`src/rtl/spi_slave_ctrl.sv`:
```
// SPI slave front end for the 10-bit-command SPI RAM: frame deserialiser, read-address/read-data
// ordering and MISO serialiser. Define SPI_CTRL_RD_TIMEOUT_EN to bound the wait for RAM read data.
module spi_slave_ctrl #(
  parameter int FRAME_W    = 10,
  parameter int DATA_W     = 8,
  parameter int RD_TIMEOUT = 8
) (
  input  logic               clk,
  input  logic               rst_n,
  input  logic               SS_n,
  input  logic               MOSI,
  output logic               MISO,
  output logic [FRAME_W-1:0] rx_data,
  output logic               rx_valid,
  input  logic [DATA_W-1:0]  tx_data,
  input  logic               tx_valid
);

  localparam int CNT_W    = $clog2(FRAME_W);
  localparam int TX_CNT_W = $clog2(DATA_W);

  localparam logic [CNT_W-1:0]    CNT_ZERO = {CNT_W{1'b0}};
  localparam logic [CNT_W-1:0]    CNT_ONE  = {{(CNT_W-1){1'b0}}, 1'b1};
  localparam logic [CNT_W-1:0]    CNT_LAST = CNT_W'(FRAME_W - 1);
  localparam logic [TX_CNT_W-1:0] TX_ZERO  = {TX_CNT_W{1'b0}};
  localparam logic [TX_CNT_W-1:0] TX_ONE   = {{(TX_CNT_W-1){1'b0}}, 1'b1};
  localparam logic [TX_CNT_W-1:0] TX_LAST  = TX_CNT_W'(DATA_W - 1);

  if (FRAME_W < 3 || DATA_W < 2 || RD_TIMEOUT < 1) begin : g_param_check
    $error("spi_slave_ctrl: FRAME_W >= 3, DATA_W >= 2 and RD_TIMEOUT >= 1 are required");
  end

  typedef enum logic [2:0] {
    IDLE      = 3'd0,
    CHK_CMD   = 3'd1,
    WRITE     = 3'd2,
    READ_ADD  = 3'd3,
    READ_DATA = 3'd4
  } state_e;

  state_e              state_r;
  logic [FRAME_W-2:0]  frame_sr_r;
  logic [CNT_W-1:0]    bit_cnt_r;
  logic [FRAME_W-1:0]  rx_data_r;
  logic                rx_valid_r;
  logic                rd_addr_seen_r;
  logic [DATA_W-1:0]   tx_sr_r;
  logic [TX_CNT_W-1:0] tx_cnt_r;
  logic                tx_busy_r;
  logic                tx_done_r;
  logic                miso_r;
  logic                tx_wait_s;

`ifdef SPI_CTRL_RD_TIMEOUT_EN
  localparam int                WAIT_W    = $clog2(RD_TIMEOUT + 1);
  localparam logic [WAIT_W-1:0] WAIT_ZERO = {WAIT_W{1'b0}};
  localparam logic [WAIT_W-1:0] WAIT_ONE  = {{(WAIT_W-1){1'b0}}, 1'b1};
  localparam logic [WAIT_W-1:0] WAIT_LAST = WAIT_W'(RD_TIMEOUT - 1);
  logic [WAIT_W-1:0] wait_cnt_r;
`endif

  // Read data is only accepted once the frame is in and its rx_valid pulse has passed.
  always_comb begin
    tx_wait_s = (state_r == READ_DATA) && (bit_cnt_r == CNT_ZERO) && !rx_valid_r &&
                !tx_busy_r && !tx_done_r;
  end

  // Transaction sequencer: frame capture, read ordering and MISO serialisation.
  always_ff @(posedge clk or negedge rst_n) begin
    if (!rst_n) begin
      state_r        <= IDLE;
      frame_sr_r     <= {(FRAME_W-1){1'b0}};
      bit_cnt_r      <= CNT_ZERO;
      rx_data_r      <= {FRAME_W{1'b0}};
      rx_valid_r     <= 1'b0;
      rd_addr_seen_r <= 1'b0;
      tx_sr_r        <= {DATA_W{1'b0}};
      tx_cnt_r       <= TX_ZERO;
      tx_busy_r      <= 1'b0;
      tx_done_r      <= 1'b0;
      miso_r         <= 1'b0;
`ifdef SPI_CTRL_RD_TIMEOUT_EN
      wait_cnt_r     <= WAIT_ZERO;
`endif
    end else begin
      rx_valid_r <= 1'b0;
      if (SS_n) begin
        // Abort/end: rd_addr_seen is deliberately kept so an interrupted read retries.
        state_r   <= IDLE;
        bit_cnt_r <= CNT_ZERO;
        tx_cnt_r  <= TX_ZERO;
        tx_busy_r <= 1'b0;
        tx_done_r <= 1'b0;
        miso_r    <= 1'b0;
`ifdef SPI_CTRL_RD_TIMEOUT_EN
        wait_cnt_r <= WAIT_ZERO;
`endif
      end else begin
        case (state_r)
          IDLE: begin
            state_r <= CHK_CMD;
          end
          CHK_CMD: begin
            frame_sr_r <= {{(FRAME_W-2){1'b0}}, MOSI};
            bit_cnt_r  <= CNT_LAST;
            tx_busy_r  <= 1'b0;
            tx_done_r  <= 1'b0;
`ifdef SPI_CTRL_RD_TIMEOUT_EN
            wait_cnt_r <= WAIT_ZERO;
`endif
            if (!MOSI) begin
              state_r <= WRITE;
            end else if (rd_addr_seen_r) begin
              state_r <= READ_DATA;
            end else begin
              state_r <= READ_ADD;
            end
          end
          WRITE, READ_ADD, READ_DATA: begin
            if (bit_cnt_r != CNT_ZERO) begin
              frame_sr_r <= {frame_sr_r[FRAME_W-3:0], MOSI};
              bit_cnt_r  <= bit_cnt_r - CNT_ONE;
              if (bit_cnt_r == CNT_ONE) begin
                rx_data_r  <= {frame_sr_r, MOSI};
                rx_valid_r <= 1'b1;
                if (state_r == READ_ADD) begin
                  rd_addr_seen_r <= 1'b1;
                end
              end
            end else if (state_r == READ_DATA) begin
              if (tx_busy_r) begin
                if (tx_cnt_r != TX_ZERO) begin
                  miso_r   <= tx_sr_r[DATA_W-1];
                  tx_sr_r  <= {tx_sr_r[DATA_W-2:0], 1'b0};
                  tx_cnt_r <= tx_cnt_r - TX_ONE;
                end else begin
                  miso_r    <= 1'b0;
                  tx_busy_r <= 1'b0;
                  tx_done_r <= 1'b1;
                end
              end else if (tx_wait_s && tx_valid) begin
                // MSB goes out straight from tx_data; the rest shifts from tx_sr_r.
                miso_r         <= tx_data[DATA_W-1];
                tx_sr_r        <= {tx_data[DATA_W-2:0], 1'b0};
                tx_cnt_r       <= TX_LAST;
                tx_busy_r      <= 1'b1;
                rd_addr_seen_r <= 1'b0;
`ifdef SPI_CTRL_RD_TIMEOUT_EN
              end else if (tx_wait_s) begin
                if (wait_cnt_r == WAIT_LAST) begin
                  tx_done_r      <= 1'b1;
                  rd_addr_seen_r <= 1'b0;
                end else begin
                  wait_cnt_r <= wait_cnt_r + WAIT_ONE;
                end
`endif
              end
            end
          end
          default: begin
            state_r <= IDLE;
          end
        endcase
      end
    end
  end

  assign MISO     = miso_r;
  assign rx_data  = rx_data_r;
  assign rx_valid = rx_valid_r;

endmodule
```
`config.mk`:
```
export PLATFORM = asap7
export DESIGN_NAME = spi_slave_ctrl
export DESIGN_NICKNAME = d
export VERILOG_FILES = /design/src/rtl/spi_slave_ctrl.sv
export SDC_FILE = /design/constraint.sdc
export NUM_CORES = 1
export LEC_CHECK = 0
export BUFFER_PORTS_ARGS = -buffer_cell BUFx2_ASAP7_75t_R
export CAP_MARGIN = 20
export CORE_MARGIN = 1
export CORE_UTILIZATION = 45
export CORNER = TC
export CTS_BUF_LIST = BUFx2_ASAP7_75t_R BUFx4_ASAP7_75t_R BUFx8_ASAP7_75t_R
export DETAILED_ROUTE_END_ITERATION = 16
export PLACE_DENSITY = 0.68
export SLEW_MARGIN = 20
export SYNTH_ARGS = -nofsm -noshare
export SYNTH_HDL_FRONTEND = slang
export SYNTH_SLANG_ARGS = --single-unit
```
`constraint.sdc`:
```
# times in ps, capacitances in fF
create_clock -name clk -period 395 [get_ports clk]
set_input_delay 59.25 -clock clk [delete_from_list [all_inputs] [get_ports clk]]
set_output_delay 59.25 -clock clk [all_outputs]
set_load 10 [all_outputs]
```
==> results of run 1 <==
## state kept, by name, indices dropped and copies added, names as in the netlist, 3 cells and up
signal,count
bit_cnt_r,4
state_r,3
rx_data,10
tx_sr_r,7
frame_sr_r,9
tx_cnt_r,3
## per-stage QoR
stage / total power (W) / instances / instance area (µm²) / util, % / worst slack (ps)
after detailed placement: 0.000378 / 313 / 34.8 / 52.6 / 91.1
final: 0.000438 / 321 / 35.5 / 53.7 / 83.2
after global placement: 0.000376 / 313 / 34.8 / 52.6 / 97.3
after global routing: 0.000453 / 321 / 35.5 / 53.7 / 73.4
after CTS: 0.000440 / 321 / 35.5 / 53.7 / 84.3
after floorplan: 0.000349 / 237 / 32.0 / - / 129
## metal layers
layer	up-vias	routed length [µm]	GRT usage, %
M1	767	-	-
M2	1117	199	14.5
M3	103	253	12.9
M4	22	42	2.52
M5	0	14	2.04
M6	0	0	0
M7	-	0	0
## cell type report
type / count / area [µm²] / area share, %
Sequential cell: 41 / 15.5 / 43.8
Multi-Input combinational cell: 117 / 12.5 / 35.2
Timing Repair Buffer: 25 / 1.84 / 5.18
Tie cell: 41 / 1.79 / 5.06
Tap cell: 60 / 1.75 / 4.93
Inverter: 29 / 1.39 / 3.91
Clock buffer: 7 / 0.612 / 1.73
Clock inverter: 1 / 0.0729 / 0.206
## cells in the final DEF, fill, tap and decap left out, types with 2 or more instances in the layout
master        n
AND2x2       12
AND3x1       10
AND4x1        4
AND4x2        3
AND5x1        2
AO21x1        9
AOI21x1      14
AOI22x1       2
BUFx2        30
DFFASRHQNx1  41
INVx1        25
INVx2         2
INVx4         2
NAND2x1      12
NOR2x1        3
OA211x2      12
OA21x2        5
OAI21x1       4
OAI22x1      10
OR2x2         3
OR3x1         4
OR4x1         2
TIEHIx1      41
## worst reg2reg max path, stage delays in order (launching register included)
cell and delay [ps]:
DFFASRHQNx1 81, AND4x1 39, OR4x1 42, AND3x1 22, NOR2x1 59, AO211x2 54
## cell usage after synthesis, types with 3 or more instances
cell type | number | area [µm²]
AND4x1 | 4 | 0.408
AND3x1 | 10 | 0.875
OA21x2 | 5 | 0.510
INVx1 | 25 | 1.09
AND4x2 | 3 | 0.350
NOR2x1 | 3 | 0.262
OA211x2 | 12 | 1.40
DFFASRHQNx1 | 41 | 15.5
OAI22x1 | 10 | 1.46
OR2x2 | 3 | 0.262
AND2x2 | 12 | 1.05
BUFx2 | 3 | 0.219
AO21x1 | 9 | 0.787
AOI21x1 | 14 | 1.63
OAI21x1 | 4 | 0.467
BUFx3 | 3 | 0.262
NAND2x1 | 12 | 1.05
OR3x1 | 4 | 0.350
## path summary, 6_finish.rpt
| path | to | cells past startpoint |
|---|---|---|
| worst min register to register | frame_sr_r[1] | 1 |
| worst max register to register | bit_cnt_r[3] | 5 |
| max in group asynchronous | rd_addr_seen_r | 1 |
| min in group asynchronous | rx_data[5] | 1 |
| worst min-delay path | frame_sr_r[0] | 2 |
| worst max-delay path | bit_cnt_r[3] | 5 |
## cells by family after synthesis
family | after synthesis
other cells | 1
simple gates | 58
flops | 41
compound gates | 59
buf+inv | 38
## power breakdown
part,switching (W),internal (W)
Sequential,0.0000325,0.000151
Clock,0.0000401,0.0000249
Combinational,0.000122,0.0000680
==> flow_summary.yaml, run 1 <==
yosys:
  yosys_warnings: 1
  synthFlopType: "DFFASRHQNx1"
  synth_simple_gate_area_share_pct: 17.9
  yosys_register_bits: 41
  synth_fa_ha_area_share_pct: 0
  netlist_instances: 197
  ys_async_sr_fraction_pct: 100
  synth_xor_area_share_pct: 0
  synth_compound_area_share_pct: 23.2
  yosysSeqAreaShare_pct: 51.3
  synthDistinctLibCells: 32
  synth_comb_area_leader: "compound AO/OA/AOI/OAI gates"
  avgSynthCellArea_um2: 0.154
  synthesis.area_um2: 30.3
setup_path:
  critPathLaunch: "bit_cnt_r[0]"
  path_cells: "AND4x1 > OR4x1 > AND3x1 > NOR2x1 > AO211x2"
  timing.rr.start: "bit_cnt_r[0]"
  worstPathArrival_ps: 350
  endpoint_kind: "flip-flop"
  critPathBufInv: 0
  start_kind: "flip-flop"
  slowest_stage: "DFFASRHQNx1"
  crit_type: "reg2reg"
  cpPeakStageDelay_ps: 81
  path_max_fanout: 11
  cp.required_ps: 433
  reg2reg_slack_ps: 83
  crit_family: "simple AND/OR/NAND/NOR gates"
clock_tree:
  cts_setup_buffers: 0
  cts_tree: "done"
  cts_hold_buf: 0
  clockBufferDepth: 2
  root_buffer: "BUFx2"
  cts_inserted_buffers: 5
  htreeDepth: 2
  clock-sinks: 41
  clkTransAtPathRegs_ps: 37
  clock_latency_ps: 55
  cts-resized-gates: 0
timing:
  hold_slack_ps: 28.0
  finalClockSkew_ps: 4.94
  fin_crit_ps: 312
  hold_viol: 0
  min_period_over_period_pct: 78.9
  setup_viol: 0
  timing.fmax_mhz: 3210
  slew_headroom_pct: 45.2
  slew_viol_final: 0
  rsz0062_at_grt: "no"
  tightest_slew_ps: 175
  tns_ps: 0
hold_path:
  hold_start: "MOSI"
  hp-class: "in2reg"
floorplan:
  die_x_um: 10.2
  dieArea_um2: 104
  rows: 30
  coreArea_um2: 66.0
  initial_core_util_pct: 45.9
  die_y_um: 10.2
  io_pins: 25
routing:
  drt_iter0_drc: 47
  postRouteAntennaNets: 0
  drc_errors: 0
  first_pass_iters: 3
  via_count: 2009
  wl_per_cell_um: 1.59
  vias_per_cell: 6.26
  wirelength_um: 510
place:
  gp_congestion: 0.512
  dp_hpwl_um: 377
  portBuffers: 24
finish:
  drive_gt1_share_pct: 28.4
  diodes: 0
  nNetsFinal: 273
  syn2layout_area_growth_pct: 17.0
  n_fill_cell: 348
pwr:
  ir_drop_uv: 2490
  leakagePower_nw: 22.8
  powerDensity_nw_per_um2: 12400
run:
  cap_violations: 0
grt:
  grt_max_degree: 42
  grt_usage_pct: 6.51
  grt_overflow: 0
  grt_pass1_wl_um: 845
  grt_pass1_vias: 1879
run_status:
  outcome: "complete, no violations"
Note: power is estimated with default switching activity, not from simulation.
==> inputs of run 2 (changes only) <==
ABC_AREA = 1   (was not set)
PLACE_DENSITY = 0.67   (was 0.68)
clock period = 300 ps   (was 395 ps; I/O delays follow)
==> run 2 against run 1 <==
  * Register-to-register slack worse by 64 ps
  * Final area up 13%
  * First-iteration DRC count up 43%
  * Highest routed layer unchanged
  * Non-clock buffer count up 8
  * Final cell count up 18%
  * Sequential power up 16%
  * Largest power group unchanged
  * Critical path depth up 2
==> flow_summary.yaml, run 2 <==
run_status:
  outcome: "complete, no violations"
place:
  portBuffers: 24
  place_area_um2: 39.4
  gp_congestion: 0.530
  dp_hpwl_um: 392
setup_path:
  endpoint_kind: "flip-flop"
  reg2reg_slack_ps: 19
  slowest_stage: "DFFASRHQNx1"
  rr_worst_depth: 7
  path_cells: "NAND2x2 > INVx1 > NAND2x1 > AOI21x1 > NOR2x2 > INVx3 > OAI21x1"
  cpPeakStageDelay_ps: 87
  r2r-end: "frame_sr_r[0]"
  timing.rr.start: "bit_cnt_r[1]"
  crit_cells: 7
  path_max_fanout: 9
  crit_type: "reg2reg"
  worstPathArrival_ps: 317
  crit_family: "simple AND/OR/NAND/NOR gates"
  start_kind: "flip-flop"
  critPathBufInv: 2
  cp.required_ps: 336
routing:
  wirelength_um: 509
  postRouteAntennaNets: 0
  via_count: 2136
  vias_per_cell: 5.64
  drc_errors: 0
  first_pass_iters: 2
  drt_iter0_drc: 67
  wl_per_cell_um: 1.34
timing:
  hold_viol: 0
  tns_ps: 0
  slew_viol_final: 0
  timing.fmax_mhz: 3560
  fin_crit_ps: 281
  rsz0062_at_grt: "no"
  finalClockSkew_ps: 5.40
  setup_viol: 0
  tightest_slew_ps: 183
  slew_headroom_pct: 42.8
  min_period_over_period_pct: 93.5
clock_tree:
  clock_latency_ps: 54
  clock-sinks: 41
  cts_setup_buffers: 0
  clkTransAtPathRegs_ps: 39
  root_buffer: "BUFx2"
  htreeDepth: 2
  cts_tree: "done"
  cts_hold_buf: 0
  clockBufferDepth: 2
  cts_inserted_buffers: 5
  cts-resized-gates: 0
hold_path:
  hp-class: "in2reg"
  holdPathStages: 3
  min_to: "tx_sr_r[1]"
  hold_start: "tx_data[0]"
grt:
  grt_max_degree: 42
  grt_pass1_wl_um: 886
  grt_overflow: 0
  grt_pass1_vias: 2001
  grt_usage_pct: 6.01
yosys:
  ys_async_sr_fraction_pct: 100
  synthDistinctLibCells: 25
  synthFlopType: "DFFASRHQNx1"
  yosysMostFrequentCell: "INVx1"
  yosysSeqAreaShare_pct: 45.8
  netlist_top_cells_area: "DFFASRHQNx1 (46%), NAND2x1 (9.8%), OAI21x1 (9.6%)"
  avgSynthCellArea_um2: 0.140
  synth_commonest_cells: "INVx1 (43), DFFASRHQNx1 (41), NAND2x1 (38)"
  yosys_warnings: 1
  netlist_instances: 242
  yosys_register_bits: 41
  synthesis.area_um2: 33.9
  synth_top_area_share_pct: 45.8
  synth_area_leader_cell: "DFFASRHQNx1"
finish:
  nNetsFinal: 329
  final_area_um2: 40.1
  syn2layout_area_growth_pct: 18.2
  final_common_cell: "INVx1"
  largest_reg_flops: 10
  diodes: 0
  final_cell_mix: "INVx1 (43), DFFASRHQNx1 (41), TIEHIx1 (41)"
  drive_gt1_share_pct: 20.5
floorplan:
  coreArea_um2: 72.3
  die_x_um: 10.7
  die_y_um: 10.7
  initial_core_util_pct: 46.9
  io_pins: 25
  dieArea_um2: 114
  rows: 31
pwr:
  powerDensity_nw_per_um2: 14300
  ir_drop_uv: 4310
  leakagePower_nw: 25.8
run:
  cap_violations: 0
[run 2: cell types whose count changed after synthesis, sizes merged, moves of 5 or more]
cell	before	now
AND3	10	4
OA211	12	0
INV	29	47
OR3	5	0
AND4	7	1
NOR2	3	19
AOI21	14	22
OAI21	4	28
AND2	12	7
OA21	5	0
NAND2	12	42
OAI22	10	3
[run 2: final cells by class]
cell class | instances | area [µm²]
flip-flops and latches | 41 | 15.5
tie cells | 41 | 1.79
multi-input cells | 147 | 15.5
clock buffers | 6 | 0.539
inverters | 47 | 2.13
clock inverters | 2 | 0.160
well taps | 62 | 1.81
fillers | 418 | 32.2
repair buffers | 33 | 2.60
[run 2: layer usage]
metal  GRT usage [%]  up-vias  wire [µm]
M1                 -      863          -
M2              13.7     1199        214
M3              11.8       51        249
M4              1.98       23         24
M5              1.88        0         21
M6                 0        0          0
M7                 0        -          0
[run 2: worst max-delay path by stage]
stage                          endpoint         start
final                     frame_sr_r[0]  bit_cnt_r[1]
after global placement    frame_sr_r[0]  bit_cnt_r[1]
after global routing      frame_sr_r[0]  bit_cnt_r[1]
after CTS                 frame_sr_r[0]  bit_cnt_r[1]
after floorplan           frame_sr_r[1]    state_r[2]
after detailed placement  frame_sr_r[0]  bit_cnt_r[1]
[run 2: through the flow]
| step | setup WS, ps | cells | power [W] | hold WS, ps | util (%) |
|---|---|---|---|---|---|
| floorplan | 34.2 | 282 | 0.000449 | 23.8 | - |
| global placement | 25.0 | 371 | 0.000494 | 56.5 | 54.5 |
| global route | 6.33 | 379 | 0.000597 | 1.32 | 55.5 |
| detailed placement | 21.6 | 371 | 0.000496 | 56.7 | 54.5 |
| finish | 19.4 | 379 | 0.000575 | 4.09 | 55.5 |
| CTS | 18.4 | 379 | 0.000580 | 2.83 | 55.5 |
[run 2: power by group]
group | total [W] | internal [W] | leakage (nW) | switching [W]
Combinational | 0.000275 | 0.0000844 | 18.5 | 0.000191
Clock | 0.0000860 | 0.0000312 | 0.759 | 0.0000547
Sequential | 0.000213 | 0.000175 | 6.55 | 0.0000380
Total | 0.000575 | 0.000291 | 25.8 | 0.000284
[run 2: worst min-delay path: stages]
cell	delay [ps]
BUFx2	15
NAND2x1	10
AOI21x1	9
[run 2: cell families after synthesis]
family	count (synthesis)	share of synthesized area (%)
AOI/OAI and AO/OA	68	22.6
xor gates and xnor gates	3	1.42
buffers and inverters	53	8.29
DFF	41	45.8
other	1	0.129
and+or+nand+nor	76	21.8
==> inputs of run 3 (changes only) <==
CTS_CLUSTER_DIAMETER = 20   (was not set)
PLACE_DENSITY = 0.68   (was 0.67)
clock period = 225 ps   (was 300 ps; I/O delays follow)
==> run 3 against run 2 <==
  * The flow now finishes with violations (setup timing)
  * Combinational power is 67% higher
  * Maximum frequency rose by 14%
  * Clock-buffer cell count is the same
  * Flip-flop and latch count stayed put
  * Utilization up 5.0 points
  * Critical path depth rose by 1
  * Highest routed layer unchanged
  * Clock power grew 17%
  * Wire length increased by 11%
==> flow_summary.yaml, run 3 (synthesized netlist as in run 2, its figures left out) <==
run_status:
  outcome: "finished with violations"
  violations: "setup timing"
timing:
  min_period_over_period_pct: 109
  hold_viol: 0
  finalClockSkew_ps: 5.69
  tightest_slew_ps: 180
  rsz0062_at_grt: "yes"
  setup_viol: 35
  tns_ps: -562
  timing.fmax_mhz: 4070
  hold_slack_ps: 6.63
  setup_slack_ps: -20.8
  slew_viol_final: 0
  slew_headroom_pct: 43.7
  fin_crit_ps: 246
setup_path:
  timing.rr.start: "state_r[2]"
  start_kind: "flip-flop"
  cpPeakStageDelay_ps: 76
  cp.required_ps: 261
  slowest_stage: "DFFASRHQNx1"
  r2r-end: "bit_cnt_r[2]"
  critPathBufInv: 3
  path_max_fanout: 5
  path_cells: "BUFx3 > AND2x2 > NAND2x1 > NAND2x1 > AOI21x1 > BUFx3 > INVx3 > OAI22x1"
  worstPathArrival_ps: 282
  reg2reg_slack_ps: -21
  endpoint_kind: "flip-flop"
  rr_worst_depth: 8
  crit_family: "flip-flops"
  crit_type: "reg2reg"
place:
  dpl.cell_count: 396
  gp_congestion: 0.530
  dp_hpwl_um: 422
  pre_cts_ws_ps: -23.7
  portBuffers: 24
finish:
  drive_gt1_share_pct: 31.1
  nNetsFinal: 364
  diodes: 0
  largest_reg_flops: 10
  final_cells: 413
  final_cell_mix: "DFFASRHQNx1 (41), TIEHIx1 (41), INVx1 (38)"
  syn2layout_area_growth_pct: 28.8
pwr:
  ir_drop_uv: 4800
  powerDensity_nw_per_um2: 19200
  leakagePower_nw: 32.8
routing:
  drc_errors: 0
  via_count: 2306
  wirelength_um: 563
  wl_per_cell_um: 1.36
  first_pass_iters: 3
  drt_iter0_drc: 24
  vias_per_cell: 5.58
  postRouteAntennaNets: 0
grt:
  grt_pass1_vias: 2279
  grt_usage_pct: 6.66
  grt_max_degree: 42
  grt_overflow: 0
  grt_pass1_wl_um: 970
clock_tree:
  clkTransAtPathRegs_ps: 37
  clock-sinks: 41
  cts_inserted_buffers: 5
  htreeDepth: 2
  clockBufferDepth: 2
  clock_latency_ps: 55
  cts_tree: "done"
  root_buffer: "BUFx2"
floorplan:
  io_pins: 25
  die_y_um: 10.7
  dieArea_um2: 114
  die_x_um: 10.7
  coreArea_um2: 72.3
  initial_core_util_pct: 46.9
  rows: 31
hold_path:
  holdPathStages: 4
  min_to: "MISO"
  hold_start: "SS_n"
  hp-class: "in2reg"
run:
  cap_violations: 0
-- run 3: changes by cell type in the layout (fill, tap and decap cells not counted), moves of 2 or more --
cell,delta
NOR2x2,+2
BUFx3,+27
INVx2,+4
NAND2x2,+2
BUFx6f,+6
NOR2x1,-2
INVx1,-5
BUFx2,+2
NAND2x1,-2
-- run 3: report_power, final --
| group | internal (W) | switching, W |
|---|---|---|
| Sequential | 0.000234 | 0.0000475 |
| Combinational | 0.000175 | 0.000284 |
| Clock | 0.0000300 | 0.0000705 |
-- run 3: tightest hold or removal path: stages --
cell	delay [ps]
BUFx2	16
INVx2	14
OAI21x1	10
NOR2x1	9
-- run 3: layout make-up --
| class | count | area (µm²) |
|---|---|---|
| Tie cell | 41 | 1.79 |
| Clock buffer | 6 | 0.437 |
| Clock inverter | 1 | 0.102 |
| Sequential cell | 41 | 15.5 |
| Timing Repair Buffer | 68 | 6.02 |
| Tap cell | 62 | 1.81 |
| Inverter | 47 | 2.22 |
| Multi-Input combinational cell | 147 | 15.8 |
| Fill cell | 427 | 28.6 |
-- run 3: what timing repair did --
action | in CTS | in global routing
pin swaps | 4 | 5
setup endpoints to repair | 36 | 39
hold buffers | 2 | 0
gates resized for setup | 15 | 2
gates cloned | 1 | 0
endpoints found under the hold margin | 2 | 0
setup buffers | 5 | 2
-- run 3: worst max-delay path by stage --
stage	start	end	slack, ps	cells after the start
after global routing	state_r[2]	bit_cnt_r[2]	-29	8
after detailed placement	state_r[2]	rx_data[3]	-24	8
after global placement	state_r[2]	rx_data[6]	-17	8
final	state_r[2]	bit_cnt_r[2]	-21	8
after floorplan	state_r[2]	frame_sr_r[1]	-39	7
after CTS	state_r[2]	frame_sr_r[1]	-21	7
-- run 3: per-layer routing --
metal	up-vias	track usage, %	wire length, µm
M5	0	2.40	21
M7	-	0	0
M1	932	-	-
M6	0	0	0
M3	83	13.4	287
M2	1267	14.8	225
M4	24	1.88	29
-- run 3: metrics by stage --
step	utilization [%]	total power (W)	area, µm²
floorplan	-	0.000600	35.8
global route	60.4	0.000871	43.7
CTS	60.1	0.000840	43.5
finish	60.4	0.000841	43.7
global placement	57.7	0.000716	41.7
detailed placement	57.7	0.000720	41.7
